Note: the PDK is modified. The flow below ran on ASAP7 with modified .lib files, in which the cells' delays, pin capacitances and power were randomly rescaled. The results are therefore not those of the original ASAP7. The other PDK files (.lef, .gds, wire RC) are unchanged.

--- src/rtl/otter_iobus_timer.sv ---
// otter_iobus_timer: IOBUS timer/compare responder with prescaler, match/overflow status and level IRQ; define OTTER_TIMER_ONESHOT_EN for CTRL bit3 ONESHOT
module otter_iobus_timer #(
  parameter logic [31:0] BASE_ADDR = 32'h1100_0100
) (
  input  logic        CLK,
  input  logic        RESET,
  input  logic [31:0] IOBUS_ADDR,
  input  logic [31:0] IOBUS_OUT,
  input  logic        IOBUS_WR,
  output logic [31:0] IOBUS_IN,
  output logic        TMR_INTR
);
  logic        hit, wr_ctrl, wr_count, wr_cmp, wr_stat;
  logic        tick, match, ovf_set;
  logic        en_q, en_d, ar_q, ar_d, ie_q, ie_d, os_q, os_d;
  logic        mp_q, mp_d, ovf_q, ovf_d;
  logic [7:0]  ps_q, ps_d, pcnt_q, pcnt_d;
  logic [31:0] count_q, count_d, cmp_q, cmp_d, ctrl_rd;
  assign hit      = IOBUS_ADDR[31:4] == BASE_ADDR[31:4];
  assign wr_ctrl  = IOBUS_WR && hit && IOBUS_ADDR[3:2] == 2'd0;
  assign wr_count = IOBUS_WR && hit && IOBUS_ADDR[3:2] == 2'd1;
  assign wr_cmp   = IOBUS_WR && hit && IOBUS_ADDR[3:2] == 2'd2;
  assign wr_stat  = IOBUS_WR && hit && IOBUS_ADDR[3:2] == 2'd3;
  assign ctrl_rd  = {16'd0, ps_q, 4'd0, os_q, ie_q, ar_q, en_q};
  assign TMR_INTR = mp_q & ie_q;
  // zero-latency read mux; misses return 0 so responders can be OR-combined
  always_comb begin
    IOBUS_IN = !hit ? 32'd0 :
               IOBUS_ADDR[3:2] == 2'd0 ? ctrl_rd :
               IOBUS_ADDR[3:2] == 2'd1 ? count_q :
               IOBUS_ADDR[3:2] == 2'd2 ? cmp_q : {30'd0, ovf_q, mp_q};
  end
  // prescaler tick, compare match, and next state; bus writes beat counting, match set beats W1C
  always_comb begin
    tick    = en_q && pcnt_q == ps_q;
    match   = tick && count_q == cmp_q;
    ovf_set = tick && !wr_count && !(match && ar_q) && &count_q;
    pcnt_d  = (!en_q || tick || wr_count) ? 8'd0 : pcnt_q + 8'd1;
    count_d = wr_count ? IOBUS_OUT : (match && ar_q) ? 32'd0 : tick ? count_q + 32'd1 : count_q;
    cmp_d   = wr_cmp ? IOBUS_OUT : cmp_q;
    en_d    = wr_ctrl ? IOBUS_OUT[0] : (os_q && match) ? 1'b0 : en_q;
    ar_d    = wr_ctrl ? IOBUS_OUT[1] : ar_q;
    ie_d    = wr_ctrl ? IOBUS_OUT[2] : ie_q;
    ps_d    = wr_ctrl ? IOBUS_OUT[15:8] : ps_q;
`ifdef OTTER_TIMER_ONESHOT_EN
    os_d    = wr_ctrl ? IOBUS_OUT[3] : os_q;
`else
    os_d    = 1'b0;
`endif
    mp_d    = match | (mp_q & ~(wr_stat & IOBUS_OUT[0]));
    ovf_d   = ovf_set | (ovf_q & ~(wr_stat & IOBUS_OUT[1]));
  end
  // state registers; reset wins over any bus write in the same cycle
  always_ff @(posedge CLK) begin
    if (RESET) begin
      en_q    <= 1'b0;
      ar_q    <= 1'b0;
      ie_q    <= 1'b0;
      os_q    <= 1'b0;
      ps_q    <= 8'd0;
      pcnt_q  <= 8'd0;
      count_q <= 32'd0;
      cmp_q   <= 32'hFFFF_FFFF;
      mp_q    <= 1'b0;
      ovf_q   <= 1'b0;
    end else begin
      en_q    <= en_d;
      ar_q    <= ar_d;
      ie_q    <= ie_d;
      os_q    <= os_d;
      ps_q    <= ps_d;
      pcnt_q  <= pcnt_d;
      count_q <= count_d;
      cmp_q   <= cmp_d;
      mp_q    <= mp_d;
      ovf_q   <= ovf_d;
    end
  end
endmodule
--- config.mk ---
export PLATFORM = asap7
export DESIGN_NAME = otter_iobus_timer
export DESIGN_NICKNAME = d
export VERILOG_FILES = /design/src/rtl/otter_iobus_timer.sv
export SDC_FILE = /design/constraint.sdc
export NUM_CORES = 1
export LEC_CHECK = 0
export BUFFER_PORTS_ARGS = -buffer_cell BUFx2_ASAP7_75t_R
export CORE_AREA = 1 1 14.3 17.8
export CORNER = TC
export DETAILED_ROUTE_END_ITERATION = 10
export DIE_AREA = 0 0 15.3 18.8
export HOLD_SLACK_MARGIN = 3.0
export SLEW_MARGIN = 20
export SYNTH_ARGS = -nofsm -noshare
export SYNTH_HDL_FRONTEND = slang
export SYNTH_SLANG_ARGS = --single-unit
export TC_NLDM_LIB_FILES = /design/modified/asap7sc7p5t_AO_RVT_TT_nldm_211120.lib /design/modified/asap7sc7p5t_INVBUF_RVT_TT_nldm_220122.lib /design/modified/asap7sc7p5t_OA_RVT_TT_nldm_211120.lib /design/modified/asap7sc7p5t_SIMPLE_RVT_TT_nldm_211120.lib /design/modified/asap7sc7p5t_SEQ_RVT_TT_nldm_220123.lib
--- constraint.sdc ---
# times in ps, capacitances in fF
create_clock -name CLK -period 580 [get_ports CLK]
set_clock_uncertainty 5 [all_clocks]
set_input_delay 0 -clock CLK [delete_from_list [all_inputs] [get_ports CLK]]
set_output_delay 0 -clock CLK [all_outputs]
set_load 1 [all_outputs]
--- asap7_excerpts/config.mk ---
# From asap7/config.mk (excerpt)
# The design's config.mk overrides what is set with ?=.
export DONT_USE_CELLS          = *x1p*_ASAP7* *xp*_ASAP7*
export DONT_USE_CELLS          += SDF* ICG*
export MIN_ROUTING_LAYER       ?= M2
export MIN_CLK_ROUTING_LAYER   ?= M4
export MAX_ROUTING_LAYER       ?= M7
--- asap7_excerpts/tech.lef ---
# From asap7/lef/asap7_tech_1x_201209.lef (excerpt)
LAYER M1
  TYPE ROUTING ;
  DIRECTION VERTICAL ;
  PITCH 0.036 ;
  WIDTH 0.018 ;
END M1
LAYER M2
  TYPE ROUTING ;
  DIRECTION HORIZONTAL ;
  WIDTH 0.018 ;
  PITCH 0.045 0.036 ;
END M2
LAYER M3
  TYPE ROUTING ;
  DIRECTION VERTICAL ;
  PITCH 0.036 ;
  WIDTH 0.018 ;
END M3
LAYER M4
  TYPE ROUTING ;
  DIRECTION HORIZONTAL ;
  PITCH 0.048 ;
  WIDTH 0.024 ;
END M4
LAYER M5
  TYPE ROUTING ;
  DIRECTION VERTICAL ;
  PITCH 0.048 ;
  WIDTH 0.024 ;
END M5
LAYER M6
  TYPE ROUTING ;
  DIRECTION HORIZONTAL ;
  PITCH 0.064 ;
  WIDTH 0.032 ;
END M6
LAYER M7
  TYPE ROUTING ;
  DIRECTION VERTICAL ;
  PITCH 0.064 ;
  WIDTH 0.032 ;
  TYPE ROUTING ;
  DIRECTION VERTICAL ;
END M7
# From asap7/lef/asap7sc7p5t_28_R_1x_220121a.lef (excerpt)
SITE asap7sc7p5t
  CLASS CORE ;
  SIZE 0.054 BY 0.270 ;
END asap7sc7p5t
--- asap7_excerpts/setRC.tcl ---
# From asap7/setRC.tcl (excerpt)
# kohm/um and fF/um, for estimates until the routed wires are extracted.
set_layer_rc -layer M2 -resistance 4.62311E-02 -capacitance 1.84542E-01
set_layer_rc -layer M3 -resistance 3.63251E-02 -capacitance 1.53955E-01
set_layer_rc -layer M4 -resistance 2.03083E-02 -capacitance 1.89434E-01
set_layer_rc -layer M5 -resistance 1.93005E-02 -capacitance 1.71593E-01
set_layer_rc -layer M6 -resistance 1.18619E-02 -capacitance 1.76146E-01
set_layer_rc -layer M7 -resistance 1.25311E-02 -capacitance 1.47030E-01
set_wire_rc -signal -resistance 3.23151E-02 -capacitance 1.73323E-01
set_wire_rc -clock -resistance 5.13971E-02 -capacitance 1.44549E-01
--- asap7_excerpts/modified/cells.lib ---
/* modified .lib: these are not the original PDK's values */
/* An excerpt, not the whole library; the values are the modified ones that the flow read. It holds,
   for a selection of cell families, the type with the most instances after synthesis of the first
   run. Some cells of the worst setup path after synthesis of the first run are included. Delay
   tables are given for some arcs of that path, cut to the rows and columns near its slews and
   loads. Where several tables fit an arc's edges, the slowest sets its delay; tables that set no
   delay on this path are left out. Further tables are examples, with their first few index points
   only. Units and nominal conditions, the same in each file, are given once. Other cells,
   attributes and tables are omitted. */
/* /design/modified/asap7sc7p5t_AO_RVT_TT_nldm_211120.lib (modified) */
library (asap7sc7p5t_AO_RVT_TT_nldm_211120) {
  delay_model : table_lookup;
  capacitive_load_unit (1,ff);
  leakage_power_unit : "1pW";
  time_unit : "1ps";
  voltage_unit : "1V";
  nom_voltage : 0.7;
  lu_table_template (delay_template_7x7_x1) {
    variable_1 : input_net_transition;
    variable_2 : total_output_net_capacitance;
  }
  cell (AO21x1_ASAP7_75t_R) {
    area : 0.08748;
    leakage_power () {
      value : 106.773;
    }
    pin (Y) {
      direction : output;
      function : "(A1 * A2) + (B)";
    }
    pin (A1) {
      direction : input;
      capacitance : 0.583826;
    }
    pin (A2) {
      direction : input;
      capacitance : 0.598521;
    }
    pin (B) {
      direction : input;
      capacitance : 0.599274;
    }
  }
  cell (AO221x1_ASAP7_75t_R) {
    area : 0.1458;
    pin (Y) {
      direction : output;
      function : "(A1 * A2) + (B1 * B2) + (C)";
      timing () {
        related_pin : "B2";
        timing_sense : positive_unate;
        timing_type : combinational;
        when : "(A1 * !A2 * B1 * !C)";
        cell_rise (delay_template_7x7_x1) {
          index_1 ("20, 40, 80");
          index_2 ("0.72, 1.44");
          values ( \
            "35.1688, 40.1676", \
            "40.4324, 45.5449", \
            "48.4868, 53.7605" \
          );
        }
      }
    }
    pin (A1) {
      direction : input;
      capacitance : 0.495506;
    }
    pin (A2) {
      direction : input;
      capacitance : 0.459486;
    }
    pin (B1) {
      direction : input;
      capacitance : 0.543728;
    }
    pin (B2) {
      direction : input;
      capacitance : 0.509202;
    }
    pin (C) {
      direction : input;
      capacitance : 0.505741;
    }
  }
}
/* /design/modified/asap7sc7p5t_INVBUF_RVT_TT_nldm_220122.lib (modified) */
library (asap7sc7p5t_INVBUF_RVT_TT_nldm_211120) {
  lu_table_template (delay_template_7x7_x1) {
    variable_1 : input_net_transition;
    variable_2 : total_output_net_capacitance;
  }
  cell (BUFx2_ASAP7_75t_R) {
    area : 0.0729;
    leakage_power () {
      value : 128.24;
    }
    pin (Y) {
      direction : output;
      function : "A";
      timing () {
        related_pin : "A";
        timing_sense : positive_unate;
        timing_type : combinational;
        cell_rise (delay_template_7x7_x1) {
          index_1 ("5, 10");
          index_2 ("1.44, 2.88, 5.76");
          values ( \
            "21.0811, 25.2085, 32.646", \
            "23.294, 27.3347, 34.9085" \
          );
        }
      }
    }
    pin (A) {
      direction : input;
      capacitance : 0.395366;
    }
  }
  cell (INVx1_ASAP7_75t_R) {
    area : 0.04374;
    leakage_power () {
      value : 56.2747;
    }
    pin (Y) {
      direction : output;
      function : "!A";
      timing () {
        related_pin : "A";
        timing_sense : negative_unate;
        timing_type : combinational;
        cell_rise (delay_template_7x7_x1) {
          index_1 ("5, 10, 20");
          index_2 ("0.72, 1.44, 2.88");
          values ( \
            "8.01229, 11.4158, 18.0676", \
            "10.0913, 13.4744, 20.083", \
            "13.4481, 17.7116, 24.5509" \
          );
        }
      }
    }
    pin (A) {
      direction : input;
      capacitance : 0.483544;
    }
  }
}
/* /design/modified/asap7sc7p5t_OA_RVT_TT_nldm_211120.lib (modified) */
library (asap7sc7p5t_OA_RVT_TT_nldm_211120) {
  lu_table_template (delay_template_7x7_x1) {
    variable_1 : input_net_transition;
    variable_2 : total_output_net_capacitance;
  }
  cell (OA22x2_ASAP7_75t_R) {
    area : 0.1458;
    leakage_power () {
      value : 179.383;
    }
    pin (Y) {
      direction : output;
      function : "(A1 * B1) + (A1 * B2) + (A2 * B1) + (A2 * B2)";
    }
    pin (A1) {
      direction : input;
      capacitance : 0.470622;
    }
    pin (A2) {
      direction : input;
      capacitance : 0.503842;
    }
    pin (B1) {
      direction : input;
      capacitance : 0.430131;
    }
    pin (B2) {
      direction : input;
      capacitance : 0.477007;
    }
  }
  cell (OAI21x1_ASAP7_75t_R) {
    area : 0.11664;
    pin (Y) {
      direction : output;
      function : "(!A1 * !A2) + (!B)";
      timing () {
        related_pin : "B";
        timing_sense : negative_unate;
        timing_type : combinational;
        when : "(!A1 * A2)";
        cell_rise (delay_template_7x7_x1) {
          index_1 ("20, 40, 80");
          index_2 ("0.72, 1.44");
          values ( \
            "11.9719, 14.609", \
            "15.9254, 19.6825", \
            "21.3011, 26.5233" \
          );
        }
      }
    }
    pin (A1) {
      direction : input;
      capacitance : 0.956664;
    }
    pin (A2) {
      direction : input;
      capacitance : 0.819147;
    }
    pin (B) {
      direction : input;
      capacitance : 1.07559;
    }
  }
}
/* /design/modified/asap7sc7p5t_SIMPLE_RVT_TT_nldm_211120.lib (modified) */
library (asap7sc7p5t_SIMPLE_RVT_TT_nldm_211120) {
  lu_table_template (delay_template_7x7_x1) {
    variable_1 : input_net_transition;
    variable_2 : total_output_net_capacitance;
  }
  power_lut_template (power_template_7x7_x1) {
    variable_1 : input_transition_time;
    variable_2 : total_output_net_capacitance;
  }
  cell (AND2x2_ASAP7_75t_R) {
    area : 0.08748;
    leakage_power () {
      value : 145.292;
    }
    pin (Y) {
      direction : output;
      function : "(A * B)";
      timing () {
        related_pin : "B";
        timing_sense : positive_unate;
        timing_type : combinational;
        cell_rise (delay_template_7x7_x1) {
          index_1 ("10, 20");
          index_2 ("1.44, 2.88, 5.76");
          values ( \
            "33.6672, 39.4358, 49.4686", \
            "38.5442, 44.2702, 54.3328" \
          );
        }
      }
    }
    pin (A) {
      direction : input;
      capacitance : 0.502659;
    }
    pin (B) {
      direction : input;
      capacitance : 0.547375;
    }
  }
  cell (NAND2x1_ASAP7_75t_R) {
    area : 0.08748;
    leakage_power () {
      value : 172.435;
    }
    pin (Y) {
      direction : output;
      function : "(!A) + (!B)";
      timing () {
        related_pin : "A";
        timing_sense : negative_unate;
        timing_type : combinational;
        cell_rise (delay_template_7x7_x1) {
          index_1 ("5, 10");
          index_2 ("0.72, 1.44, 2.88");
          values ( \
            "15.1506, 19.4783, 27.9193", \
            "17.655, 22.1248, 30.5377" \
          );
        }
      }
      internal_power () {
        related_pin : "B";
        rise_power (power_template_7x7_x1) {
          index_1 ("5, 10, 20");
          index_2 ("0.72, 1.44, 2.88");
          values ( \
            "0.153177, 0.15927, 0.164205", \
            "0.147151, 0.151925, 0.157447", \
            "0.14119, 0.144822, 0.150324" \
          );
        }
      }
    }
    pin (A) {
      direction : input;
      capacitance : 0.752539;
    }
    pin (B) {
      direction : input;
      capacitance : 0.752652;
    }
  }
  cell (NOR2x1_ASAP7_75t_R) {
    area : 0.08748;
    leakage_power () {
      value : 114.067;
    }
    pin (Y) {
      direction : output;
      function : "(!A * !B)";
      timing () {
        related_pin : "A";
        timing_sense : negative_unate;
        timing_type : combinational;
        cell_rise (delay_template_7x7_x1) {
          index_1 ("5, 10");
          index_2 ("0.72, 1.44");
          values ( \
            "8.07165, 10.5117", \
            "9.37932, 11.8386" \
          );
        }
      }
    }
    pin (A) {
      direction : input;
      capacitance : 0.781061;
    }
    pin (B) {
      direction : input;
      capacitance : 0.7934;
    }
  }
  cell (OR2x2_ASAP7_75t_R) {
    area : 0.08748;
    leakage_power () {
      value : 235.792;
    }
    pin (Y) {
      direction : output;
      function : "(A) + (B)";
    }
    pin (A) {
      direction : input;
      capacitance : 0.420575;
    }
    pin (B) {
      direction : input;
      capacitance : 0.432234;
    }
  }
  cell (OR3x1_ASAP7_75t_R) {
    area : 0.08748;
    pin (Y) {
      direction : output;
      function : "(A) + (B) + (C)";
      timing () {
        related_pin : "C";
        timing_sense : positive_unate;
        timing_type : combinational;
        cell_fall (delay_template_7x7_x1) {
          index_1 ("40, 80, 160");
          index_2 ("0.72, 1.44, 2.88");
          values ( \
            "48.7906, 53.8686, 62.2219", \
            "56.1834, 61.4772, 70.1205", \
            "67.1259, 72.7857, 81.9064" \
          );
        }
      }
    }
    pin (A) {
      direction : input;
      capacitance : 0.490952;
    }
    pin (B) {
      direction : input;
      capacitance : 0.459041;
    }
    pin (C) {
      direction : input;
      capacitance : 0.459279;
    }
  }
  cell (OR5x1_ASAP7_75t_R) {
    area : 0.11664;
    pin (Y) {
      direction : output;
      function : "(A) + (B) + (C) + (D) + (E)";
      timing () {
        related_pin : "E";
        timing_sense : positive_unate;
        timing_type : combinational;
        cell_fall (delay_template_7x7_x1) {
          index_1 ("20, 40, 80");
          index_2 ("0.72, 1.44, 2.88, 5.76");
          values ( \
            "67.7807, 74.1173, 84.3091, 100.912", \
            "72.3036, 78.6593, 88.8367, 105.438", \
            "79.0896, 85.563, 95.8825, 112.636" \
          );
        }
      }
    }
    pin (A) {
      direction : input;
      capacitance : 0.428829;
    }
    pin (B) {
      direction : input;
      capacitance : 0.389824;
    }
    pin (C) {
      direction : input;
      capacitance : 0.388445;
    }
    pin (D) {
      direction : input;
      capacitance : 0.388968;
    }
    pin (E) {
      direction : input;
      capacitance : 0.419934;
    }
  }
  cell (XOR2x2_ASAP7_75t_R) {
    area : 0.16038;
    leakage_power () {
      value : 241.688;
    }
    pin (Y) {
      direction : output;
      function : "(A * !B) + (!A * B)";
      timing () {
        related_pin : "A";
        timing_sense : positive_unate;
        timing_type : combinational;
        when : "!B";
        cell_rise (delay_template_7x7_x1) {
          index_1 ("5, 10, 20");
          index_2 ("1.44, 2.88");
          values ( \
            "36.7317, 42.9613", \
            "38.6553, 44.8806", \
            "42.222, 48.4182" \
          );
        }
      }
      internal_power () {
        related_pin : "B";
        when : "!A";
        rise_power (power_template_7x7_x1) {
          index_1 ("5, 10");
          index_2 ("1.44, 2.88");
          values ( \
            "0.279263, 0.287997", \
            "0.275311, 0.284527" \
          );
        }
      }
    }
    pin (A) {
      direction : input;
      capacitance : 0.745878;
    }
    pin (B) {
      direction : input;
      capacitance : 0.787345;
    }
  }
}
/* /design/modified/asap7sc7p5t_SEQ_RVT_TT_nldm_220123.lib (modified) */
library (asap7sc7p5t_SEQ_RVT_TT_nldm_220123) {
  lu_table_template (delay_template_7x7) {
    variable_1 : input_net_transition;
    variable_2 : total_output_net_capacitance;
  }
  power_lut_template (passive_power_template_7x1) {
    variable_1 : input_transition_time;
  }
  cell (DFFHQNx1_ASAP7_75t_R) {
    area : 0.2916;
    leakage_power () {
      value : 229.737;
    }
    pin (QN) {
      direction : output;
      function : "IQN";
      timing () {
        related_pin : "CLK";
        timing_sense : non_unate;
        timing_type : rising_edge;
        cell_fall (delay_template_7x7) {
          index_1 ("5, 10");
          index_2 ("2.88, 5.76, 11.52");
          values ( \
            "82.5229, 99.9197, 128.804", \
            "84.9563, 102.354, 131.231" \
          );
        }
      }
    }
    pin (CLK) {
      direction : input;
      capacitance : 0.34181;
      internal_power () {
        when : "(!D * !QN)";
        fall_power (passive_power_template_7x1) {
          index_1 ("5, 10, 20");
          values ( \
            "0.728773, 0.724414, 0.716923" \
          );
        }
      }
    }
    pin (D) {
      direction : input;
      capacitance : 0.402352;
    }
    ff (IQN,IQNN) {
      clocked_on : "CLK";
      next_state : "!D";
    }
  }
}
The following results are with the modified .lib, not the original.
# == Word level (Yosys, flattened, before mapping) ==
# Cells that the tools add are included.
# word_totals
regBits,85
latchBits,0
ramBits,0
mem_bits_ro,0
mem_count,0
# op_classes
addsub,2
multipliers,0
n_div,0
order_cmp,0
eq_ne,6
shifts,0
mux,8
bitwise_logic,9
n_reduce_logical,20
# ops
cell,count
32-bit two-way mux,7
32-bit by 1-bit adder with 32-bit output (second input constant),1
32-bit == test,1
32-bit AND reduction,1
28-bit by 25-bit == test with 1-bit output (second input constant),1
1-bit logical AND,11
8-bit by 1-bit adder with 8-bit output (second input constant),1
8-bit == test,1
1-bit AND,5
2-bit == test (second input constant),2
1-bit zero test,3
3-bit nonzero test,1
2-bit by 1-bit == test with 1-bit output (second input constant),1
2-bit zero test,1
1-bit logical OR,2
1-bit NOT,2
1-bit OR,2
2-bit OR reduction,1
1-bit two-way mux,1

# == Longest topological paths before layout ==
# Gate-level depths: netlist of the first run.
# logic_depth
depth_word,8
mapped_depth,10
mapped_depth_nobuf,7

# == Worst setup path before layout of the first run ==
# Ideal clock, no wire load.
# synth_timing
path_type,register -> register
startpoint,register count_q[4]
endpoint,register count_q[16]
t_arrival_ps,478.1
required_ps,546.4
path_slack_ps,68.3
path_stages_with_launch,8
n_path_buf,0
period_less_slack_ps,511.7
cell_sequence,DFFHQNx1 -> OR5x1 -> OR5x1 -> OR3x1 -> OR5x1 -> OAI21x1 -> AO221x1 -> AND2x2
# synth_between
elab_chain_cells,5
word_cells_on_any_way,8
# synth_lines
item,line,rtl
from (decl),18,"logic [31:0] count_q, count_d, cmp_q, cmp_d, ctrl_rd;"
from (signal assigned),73,count_q <= count_d;
"parallel branches: the longest is 5 deep, another holds 32-bit by 1-bit adder with 32-bit output",n/a,
# Parallel ways; which one is timed is not known. The select of a mux whose other input is x is not followed.
# A chain may end at the register's enable or synchronous reset.

# == Worst setup path in the final report of the first run ==
# layout_timing
startpoint,register pcnt_q[0]
endpoint,register count_q[8]
# layout_between
elab_chain_cells,6
word_cells_on_any_way,7
# layout_lines
item,line,rtl
from (decl),17,"logic [7:0] ps_q, ps_d, pcnt_q, pcnt_d;"
from (signal assigned),72,pcnt_q <= pcnt_d;
8-bit == test (*),35,tick = en_q && pcnt_q == ps_q;
1-bit logical AND (*),35,
1-bit logical AND,36,match = tick && count_q == cmp_q;
1-bit logical AND,39,count_d = wr_count ? IOBUS_OUT : (match && ar_q) ? 32'd0 : tick ? count_q + 32'd1 : count_q;
32-bit two-way mux (2 in series),39,
# Every way passes the cells marked *; elsewhere a longest branch is shown, timed or not.

# == Use of the excerpt's cells after synthesis of the first run ==
# synth_cell_usage
cell_type,count,total_area_um2
DFFHQNx1,85,24.786
NAND2x1,65,5.686
AO21x1,53,4.636
XOR2x2,47,7.538
OR2x2,45,3.937
NOR2x1,38,3.324
BUFx2,33,2.406
OA22x2,30,4.374
OR3x1,29,2.537
AND2x2,24,2.100
INVx1,24,1.050
OAI21x1,10,1.166
OR5x1,6,0.700
AO221x1,3,0.437
other types (17),152,17.175
total,644,81.852

# == Cell delays on the worst setup path before layout of the first run ==
# Ideal clock, no wire load.
# synth_path_start
path_type,register -> register
launch_clk_at_ps,0.0
# synth_path_arcs
cell_type,arc,edge_in_out,input_slew_ps,load_fF,arc_delay_ps,t_out_ps
DFFHQNx1,CLK -> QN,rise -> fall,0.0,3.18,81.9,81.9
OR5x1,E -> Y,fall -> fall,51.6,2.90,91.0,172.9
OR5x1,E -> Y,fall -> fall,44.5,2.91,89.8,262.6
OR3x1,C -> Y,fall -> fall,44.9,2.44,60.6,323.3
OR5x1,E -> Y,fall -> fall,33.7,1.08,74.0,397.3
OAI21x1,B -> Y,fall -> rise,26.4,0.51,12.4,409.7
AO221x1,B2 -> Y,rise -> rise,26.6,0.55,35.7,445.3
AND2x2,B -> Y,rise -> rise,16.6,0.40,32.7,478.1
# synth_path_end
t_arrival_ps,478.1
required_ps,546.4
path_slack_ps,68.3

The following results are with the modified .lib, not the original.
==> metrics, run 1 <==
outcome=finished clean; vias in the first global route=6402; global-route wire length before repair=~3100 um; Vias=6534; total CTS buffers=9; Cell variety after synth=31; cell count after synthesis=644; DRT iter0 DRCs=104; Die Ht=18.8 um; Starting Density=0.376; Mapped Nets=between 700 and 800; FF/Latch Area=24.8 sq um; LEAKAGE=110 nW; hold depth=4; hold path startpoint=IOBUS_OUT[12]; CTS tree=done; P_int=0.299 mW; Worst Tran Pin Value=171 ps; top-area cell type share of the netlist area=0.303; Max VDD drop=1.59 mV; router iterations before antenna repair=4; Seq cells post-synth=85; Slowest-stage cell, CP=DFFHQNx1; Placer Congestion=0.546; R2R depth=8; hpwl dp=1490 um; area leader, netlist=DFFHQNx1; Final nets=888; most used cells in the layout excluding fill and tap cells=BUFx2 (204), DFFHQNx1 (85), NAND2x1 (65); area of placed instances=89.6 sq um; synthesized area=just over 80 sq um; Yosys warning count=1; Max Slew Vio Count=0; GRT M4 Usage=0.0164; clock slew at reported path FFs=31 ps; worst r2r src=pcnt_q[0]; total number of H-tree levels=3; largest net degree at the start of global routing=65; clock buffer depth=2; Max Cap Viol=0; fin area=99.1 sq um; Detail Route Antenna Nets=0; worst setup path start=pcnt_q[0]; worst hold endpoint=count_q[12]; M3 Usage GRT=0.198; top cells by area, synth=DFFHQNx1 (30%), XOR2x2 (9.2%), NAND2x1 (6.9%); setup tns final=0 ps; hold slack=6.52 ps; drt wl/cell=2.16 um; RSZ-0062 raised after global routing=no; post-synthesis sequential area ratio=0.303; Multi-input gate area=51.1 sq um; Worst Path Max Fanout=8; CP endpoint kind=register; Via density=between 6 and 7; min-delay worst type=in -> reg; fin crit period=557 ps; capturing point of the worst reg2reg path=count_q[8]; final setup vio count=0; DR DRC count=0; Clk pwr share=0.305; Detailed Route WL=2050 um; PortBufs=97; Crit path largest cell delay=100 ps; total net switching power=0.0648 mW; reg-to-reg setup timing slack=~23 ps; Worst EP required=639 ps; final hold violations=0; setup bufs post-CTS=0; worst skew pair latency=79 ps; Max Freq=1800 MHz; Relative slew margins=0.464; share of layout cells above drive strength 1=0.528; crit start category=register; most common library cell in the layout ignoring fill and taps=BUFx2; Site Rows=61; switch share=0.178; GRT overflow=0; GRT busiest layer=M3; CORE AREA=roughly 220 sq um; Tot GR Track Use=0.0873; synthesis-to-layout area growth=21.1%; Avg Cell Area, Syn=approximately 0.13 sq um; clock root buffer=BUFx4; Setup CP Type=reg -> reg; Power Density=about 3700 nW/um^2; DIE WIDTH=about 15 um; # IOs=100; antenna cell count=0; CTS Sinks=85; crit path DAT=616 ps; Comb pwr share=0.095; overall power=about 0.36 mW; Die Area=288 sq um; M2 usage=0.174; CP Cell Sequence=XOR2x2, OR4x1, OR3x1, AND2x2, OR3x1, XOR2x2, AO22x1, BUFx2; Final Cycle Share=0.960; FILL cells=1190; Seq pwr share=0.600
## through the flow
step,std cells,setup slack (ps),util
2_1_floorplan,644,68.3,-
3_3_place_gp,825,43.1,0.411
3_5_place_dp,825,37.5,0.411
4_1_cts,948,26.2,0.455
5_1_grt,948,7.00,0.455
6_report,948,23.2,0.455
## kinds of logic (layout without fill, tap and decap cells)
family,Yosys count,in the layout,share of synthesized area
DFF,85,85,0.303
xor gates and xnor gates,56,56,0.110
buffers and inverters,84,266,0.0729
and+or+nand+nor,252,252,0.280
AOI/OAI and AO/OA,167,167,0.234
## worst max-delay path by stage
stage | end | slack, ps | cells after the start
2_1_floorplan | count_q[16] | 68 | 7
3_3_place_gp | pcnt_q[7] | 43 | 7
3_5_place_dp | pcnt_q[1] | 38 | 7
4_1_cts | count_q[8] | 26 | 8
5_1_grt | count_q[8] | 7 | 8
6_report | count_q[8] | 23 | 8
## worst max-delay path: cells and delay by family, from the launching register on
kind / cells / cell delay [ps]
DFF: 1 / 100
xor gates and xnor gates: 2 / 127
and+or+nand+nor: 4 / 254
buffers and inverters: 1 / 23
AOI/OAI and AO/OA: 1 / 29
## final cells by class
cell class,instances,area share
clock buffer,11,0.0143
tap,122,0.0359
inverter,24,0.0106
clock inverter,5,0.00368
sequential,85,0.250
timing repair buffer,226,0.170
multi-input combinational,475,0.516
## what timing repair did
action                                 CTS  global route
hold buffers                           107             0
endpoints found under the hold margin   77             0
resized for setup                        0             0
## power groups by stage
stage	Combinational, mW	Clock (mW)	Sequential (mW)
after CTS	0.0348	0.112	0.218
after global routing	0.0362	0.116	0.218
after floorplan	0.0131	0	0.228
after global placement	0.0246	0	0.228
after detailed placement	0.0247	0	0.228
final	0.0347	0.111	0.218
## layer usage
layer | vias to the layer above | share of wire | routed length [um]
M2 | 3525 | 0.36 | 733
M6 | 0 | 0 | 0
M7 | - | 0 | 0
M3 | 349 | 0.53 | 1090
M1 | 2574 | - | -
M5 | 0 | 0.045 | 93
M4 | 86 | 0.064 | 131
## registers in the layout (all words and copies together) (netlist names)
register,cells
count_q,32
en_q,1
cmp_q,32
pcnt_q,8
ovf_q,1
mp_q,1
ie_q,1
ar_q,1
ps_q,8
## Yosys cell counts
master	number
BUFx3	24
NOR2x1	38
BUFx4f	1
AOI22x1	1
INVx1	24
OAI21x1	10
OR3x1	29
BUFx2	33
AOI211x1	3
DFFHQNx1	85
XOR2x2	47
AOI221x1	2
AO221x1	3
OA211x2	18
BUFx6f	2
OA22x2	30
AO22x1	14
AOI21x1	8
AND3x1	11
NOR3x1	4
XNOR2x1	1
AO21x1	53
OR2x2	45
OR4x1	29
NAND2x1	65
OA21x2	22
AO32x1	3
AND2x2	24
OR5x1	6
XNOR2x2	8
AND4x1	1
No activity file was read; power rests on OpenSTA's default activity.
==> inputs of run 2 (changes only) <==
--- a/config.mk
+++ b/config.mk
@@ -6,11 +6,14 @@
 export NUM_CORES = 1
 export LEC_CHECK = 0
 export BUFFER_PORTS_ARGS = -buffer_cell BUFx2_ASAP7_75t_R
-export CORE_AREA = 1 1 14.3 17.8
+export CORE_AREA = 1 1 13.1 16.3
 export CORNER = TC
+export CTS_BUF_LIST = BUFx8_ASAP7_75t_R
 export DETAILED_ROUTE_END_ITERATION = 10
-export DIE_AREA = 0 0 15.3 18.8
+export DIE_AREA = 0 0 14.1 17.3
 export HOLD_SLACK_MARGIN = 3.0
+export PLACE_DENSITY = 0.67
+export SETUP_SLACK_MARGIN = 50.0
 export SLEW_MARGIN = 20
 export SYNTH_ARGS = -nofsm -noshare
 export SYNTH_HDL_FRONTEND = slang
The following results are with the modified .lib, not the original.
==> run 2 against run 1 <==
Maximum frequency up 6.9%. Utilization rose by 8.0 points. Die area is 15% lower. Critical path type unchanged. Highest routed layer unchanged.
==> metrics, run 2 (synthesis gave the netlist of run 1 again) <==
Worst Path Max Fanout=13; worst skew pair latency=65 ps; final setup vio count=0; Die Ht=17.3 um; antenna cell count=0; Detailed Route WL=1970 um; GRT M4 Usage=0.0183; final hold violations=0; Final nets=about 860; Max VDD drop=between 1 and 1.5 mV; Worst EP required=634 ps; fin area=97.5 sq um; CP Cell Sequence=XOR2x2, OR4x1, OR5x1, OR4x1, OA21x2, AND2x4, AO32x1; Setup CP Type=reg -> reg; overall power=0.389 mW; outcome=finished clean; Final Cycle Share=0.898; Placer Congestion=around 0.56; Crit path largest cell delay=roughly 91 ps; synthesis-to-layout area growth=19.1%; final core utilization=0.535; Slowest-stage cell, CP=DFFHQNx1; M2 usage=0.206; drt wl/cell=2.17 um; router iterations before antenna repair=4; LEAKAGE=109 nW; Max Slew Vio Count=0; total number of H-tree levels=3; DIE WIDTH=between 10 and 15 um; cell repeated most along the worst path=OR4x1; Via density=7.03; most used cells in the layout excluding fill and tap cells=BUFx2 (163), DFFHQNx1 (85), NAND2x1 (65); # IOs=100; largest net degree at the start of global routing=43; share of layout cells above drive strength 1=0.511; biggest regs=cmp_q x32, count_q x32; crit path DAT=between 500 and 600 ps; GRT busiest layer=M3; Vias=6383; setup tns final=0 ps; fin crit period=roughly 520 ps; clock slew at reported path FFs=between 15 and 20 ps; Tot GR Track Use=0.0989; most common library cell in the layout ignoring fill and taps=BUFx2; Worst Tran Pin Value=164 ps; CTS Sinks=85; min-delay worst type=in -> reg; hpwl dp=1450 um; Relative slew margins=0.488; area of placed instances=89.4 sq um; vias in the first global route=6187; DR DRC count=0; Die Area=244 sq um; DRT iter0 DRCs=119; PortBufs=97; Max Freq=around 1900 MHz; GRT overflow=0; Placement Setup Slack=27.0 ps; Max Cap Viol=0; Site Rows=56; Power Density=3990 nW/um^2; CP endpoint kind=register; crit start category=register; global-route wire length before repair=3040 um; Critical path buffers and inverters=0; Starting Density=0.450; delay-heaviest family, CP=simple AND/OR/NAND/NOR gates; Detail Route Antenna Nets=0; CTS tree=done; clock buffer depth=2; CORE AREA=between 150 and 200 sq um; M3 Usage GRT=0.217; total CTS buffers=9; RSZ-0062 raised after global routing=yes; worst setup margin=59.2 ps; clock root buffer=BUFx8
==> run 2: changes by cell type in the layout (fill, tap and decap cells not counted), moves of 2 or more <==
| cell | previous run | this run |
|---|---|---|
| BUFx2 | 204 | 163 |
| BUFx3 | 21 | 34 |
| BUFx8 | 1 | 12 |
| BUFx4 | 9 | 0 |
| AND2x2 | 24 | 22 |
| AND2x4 | 0 | 2 |
| INVx1 | 24 | 26 |
| INVx3 | 2 | 0 |
| OR3x1 | 29 | 27 |
| OR3x2 | 0 | 2 |
==> run 2: report_power, final <==
part / leakage (nW) / total, mW / internal (mW) / switching, mW
Clock: 2.81 / 0.136 / 0.0873 / 0.0491
Combinational: 88.0 / 0.0330 / 0.0197 / 0.0132
Sequential: 18.3 / 0.220 / 0.220 / 0.000000000152
==> run 2: cell type report <==
cell class	count	area, sq um
flip-flops and latches	85	24.8
clock inverters	3	0.146
multi-input cells	475	51.3
well taps	112	3.27
clock buffers	12	2.10
inverters	24	1.05
fillers	941	84.6
repair buffers	197	14.9
==> run 2: final timing paths <==
check                    start          to  slack, ps  cells after the start
setup / recovery   count_q[10]  count_q[7]         59                      7
hold reg to reg          ovf_q       ovf_q         94                      2
setup reg to reg   count_q[10]  count_q[7]         59                      7
hold / removal    IOBUS_OUT[6]  count_q[6]          4                      4
==> run 2: per-stage QoR <==
stage,hold slack [ps],instances
after floorplan,3.51,644
after global placement,27.5,817
after detailed placement,28.6,817
after CTS,3.13,898
after global routing,3.53,908
final,4.30,908
==> run 2: repair_timing <==
item	4_1_cts	5_1_grt
setup endpoints to repair	19	19
endpoints found under the hold margin	76	0
pin swaps	0	1
setup buffers	0	10
gates cloned	0	0
hold buffers	66	0
gates resized for setup	3	2
==> run 2: worst min-delay path, stage by stage <==
cell	delay, ps
BUFx2	18
BUFx2	24
BUFx2	24
AO22x1	27
==> run 2: layer usage <==
layer / vias to the layer above / routed length [um]
M7: - / 0
M6: 0 / 0
M5: 0 / 80
M4: 81 / 135
M3: 315 / 1040
M2: 3472 / 709
M1: 2515 / -
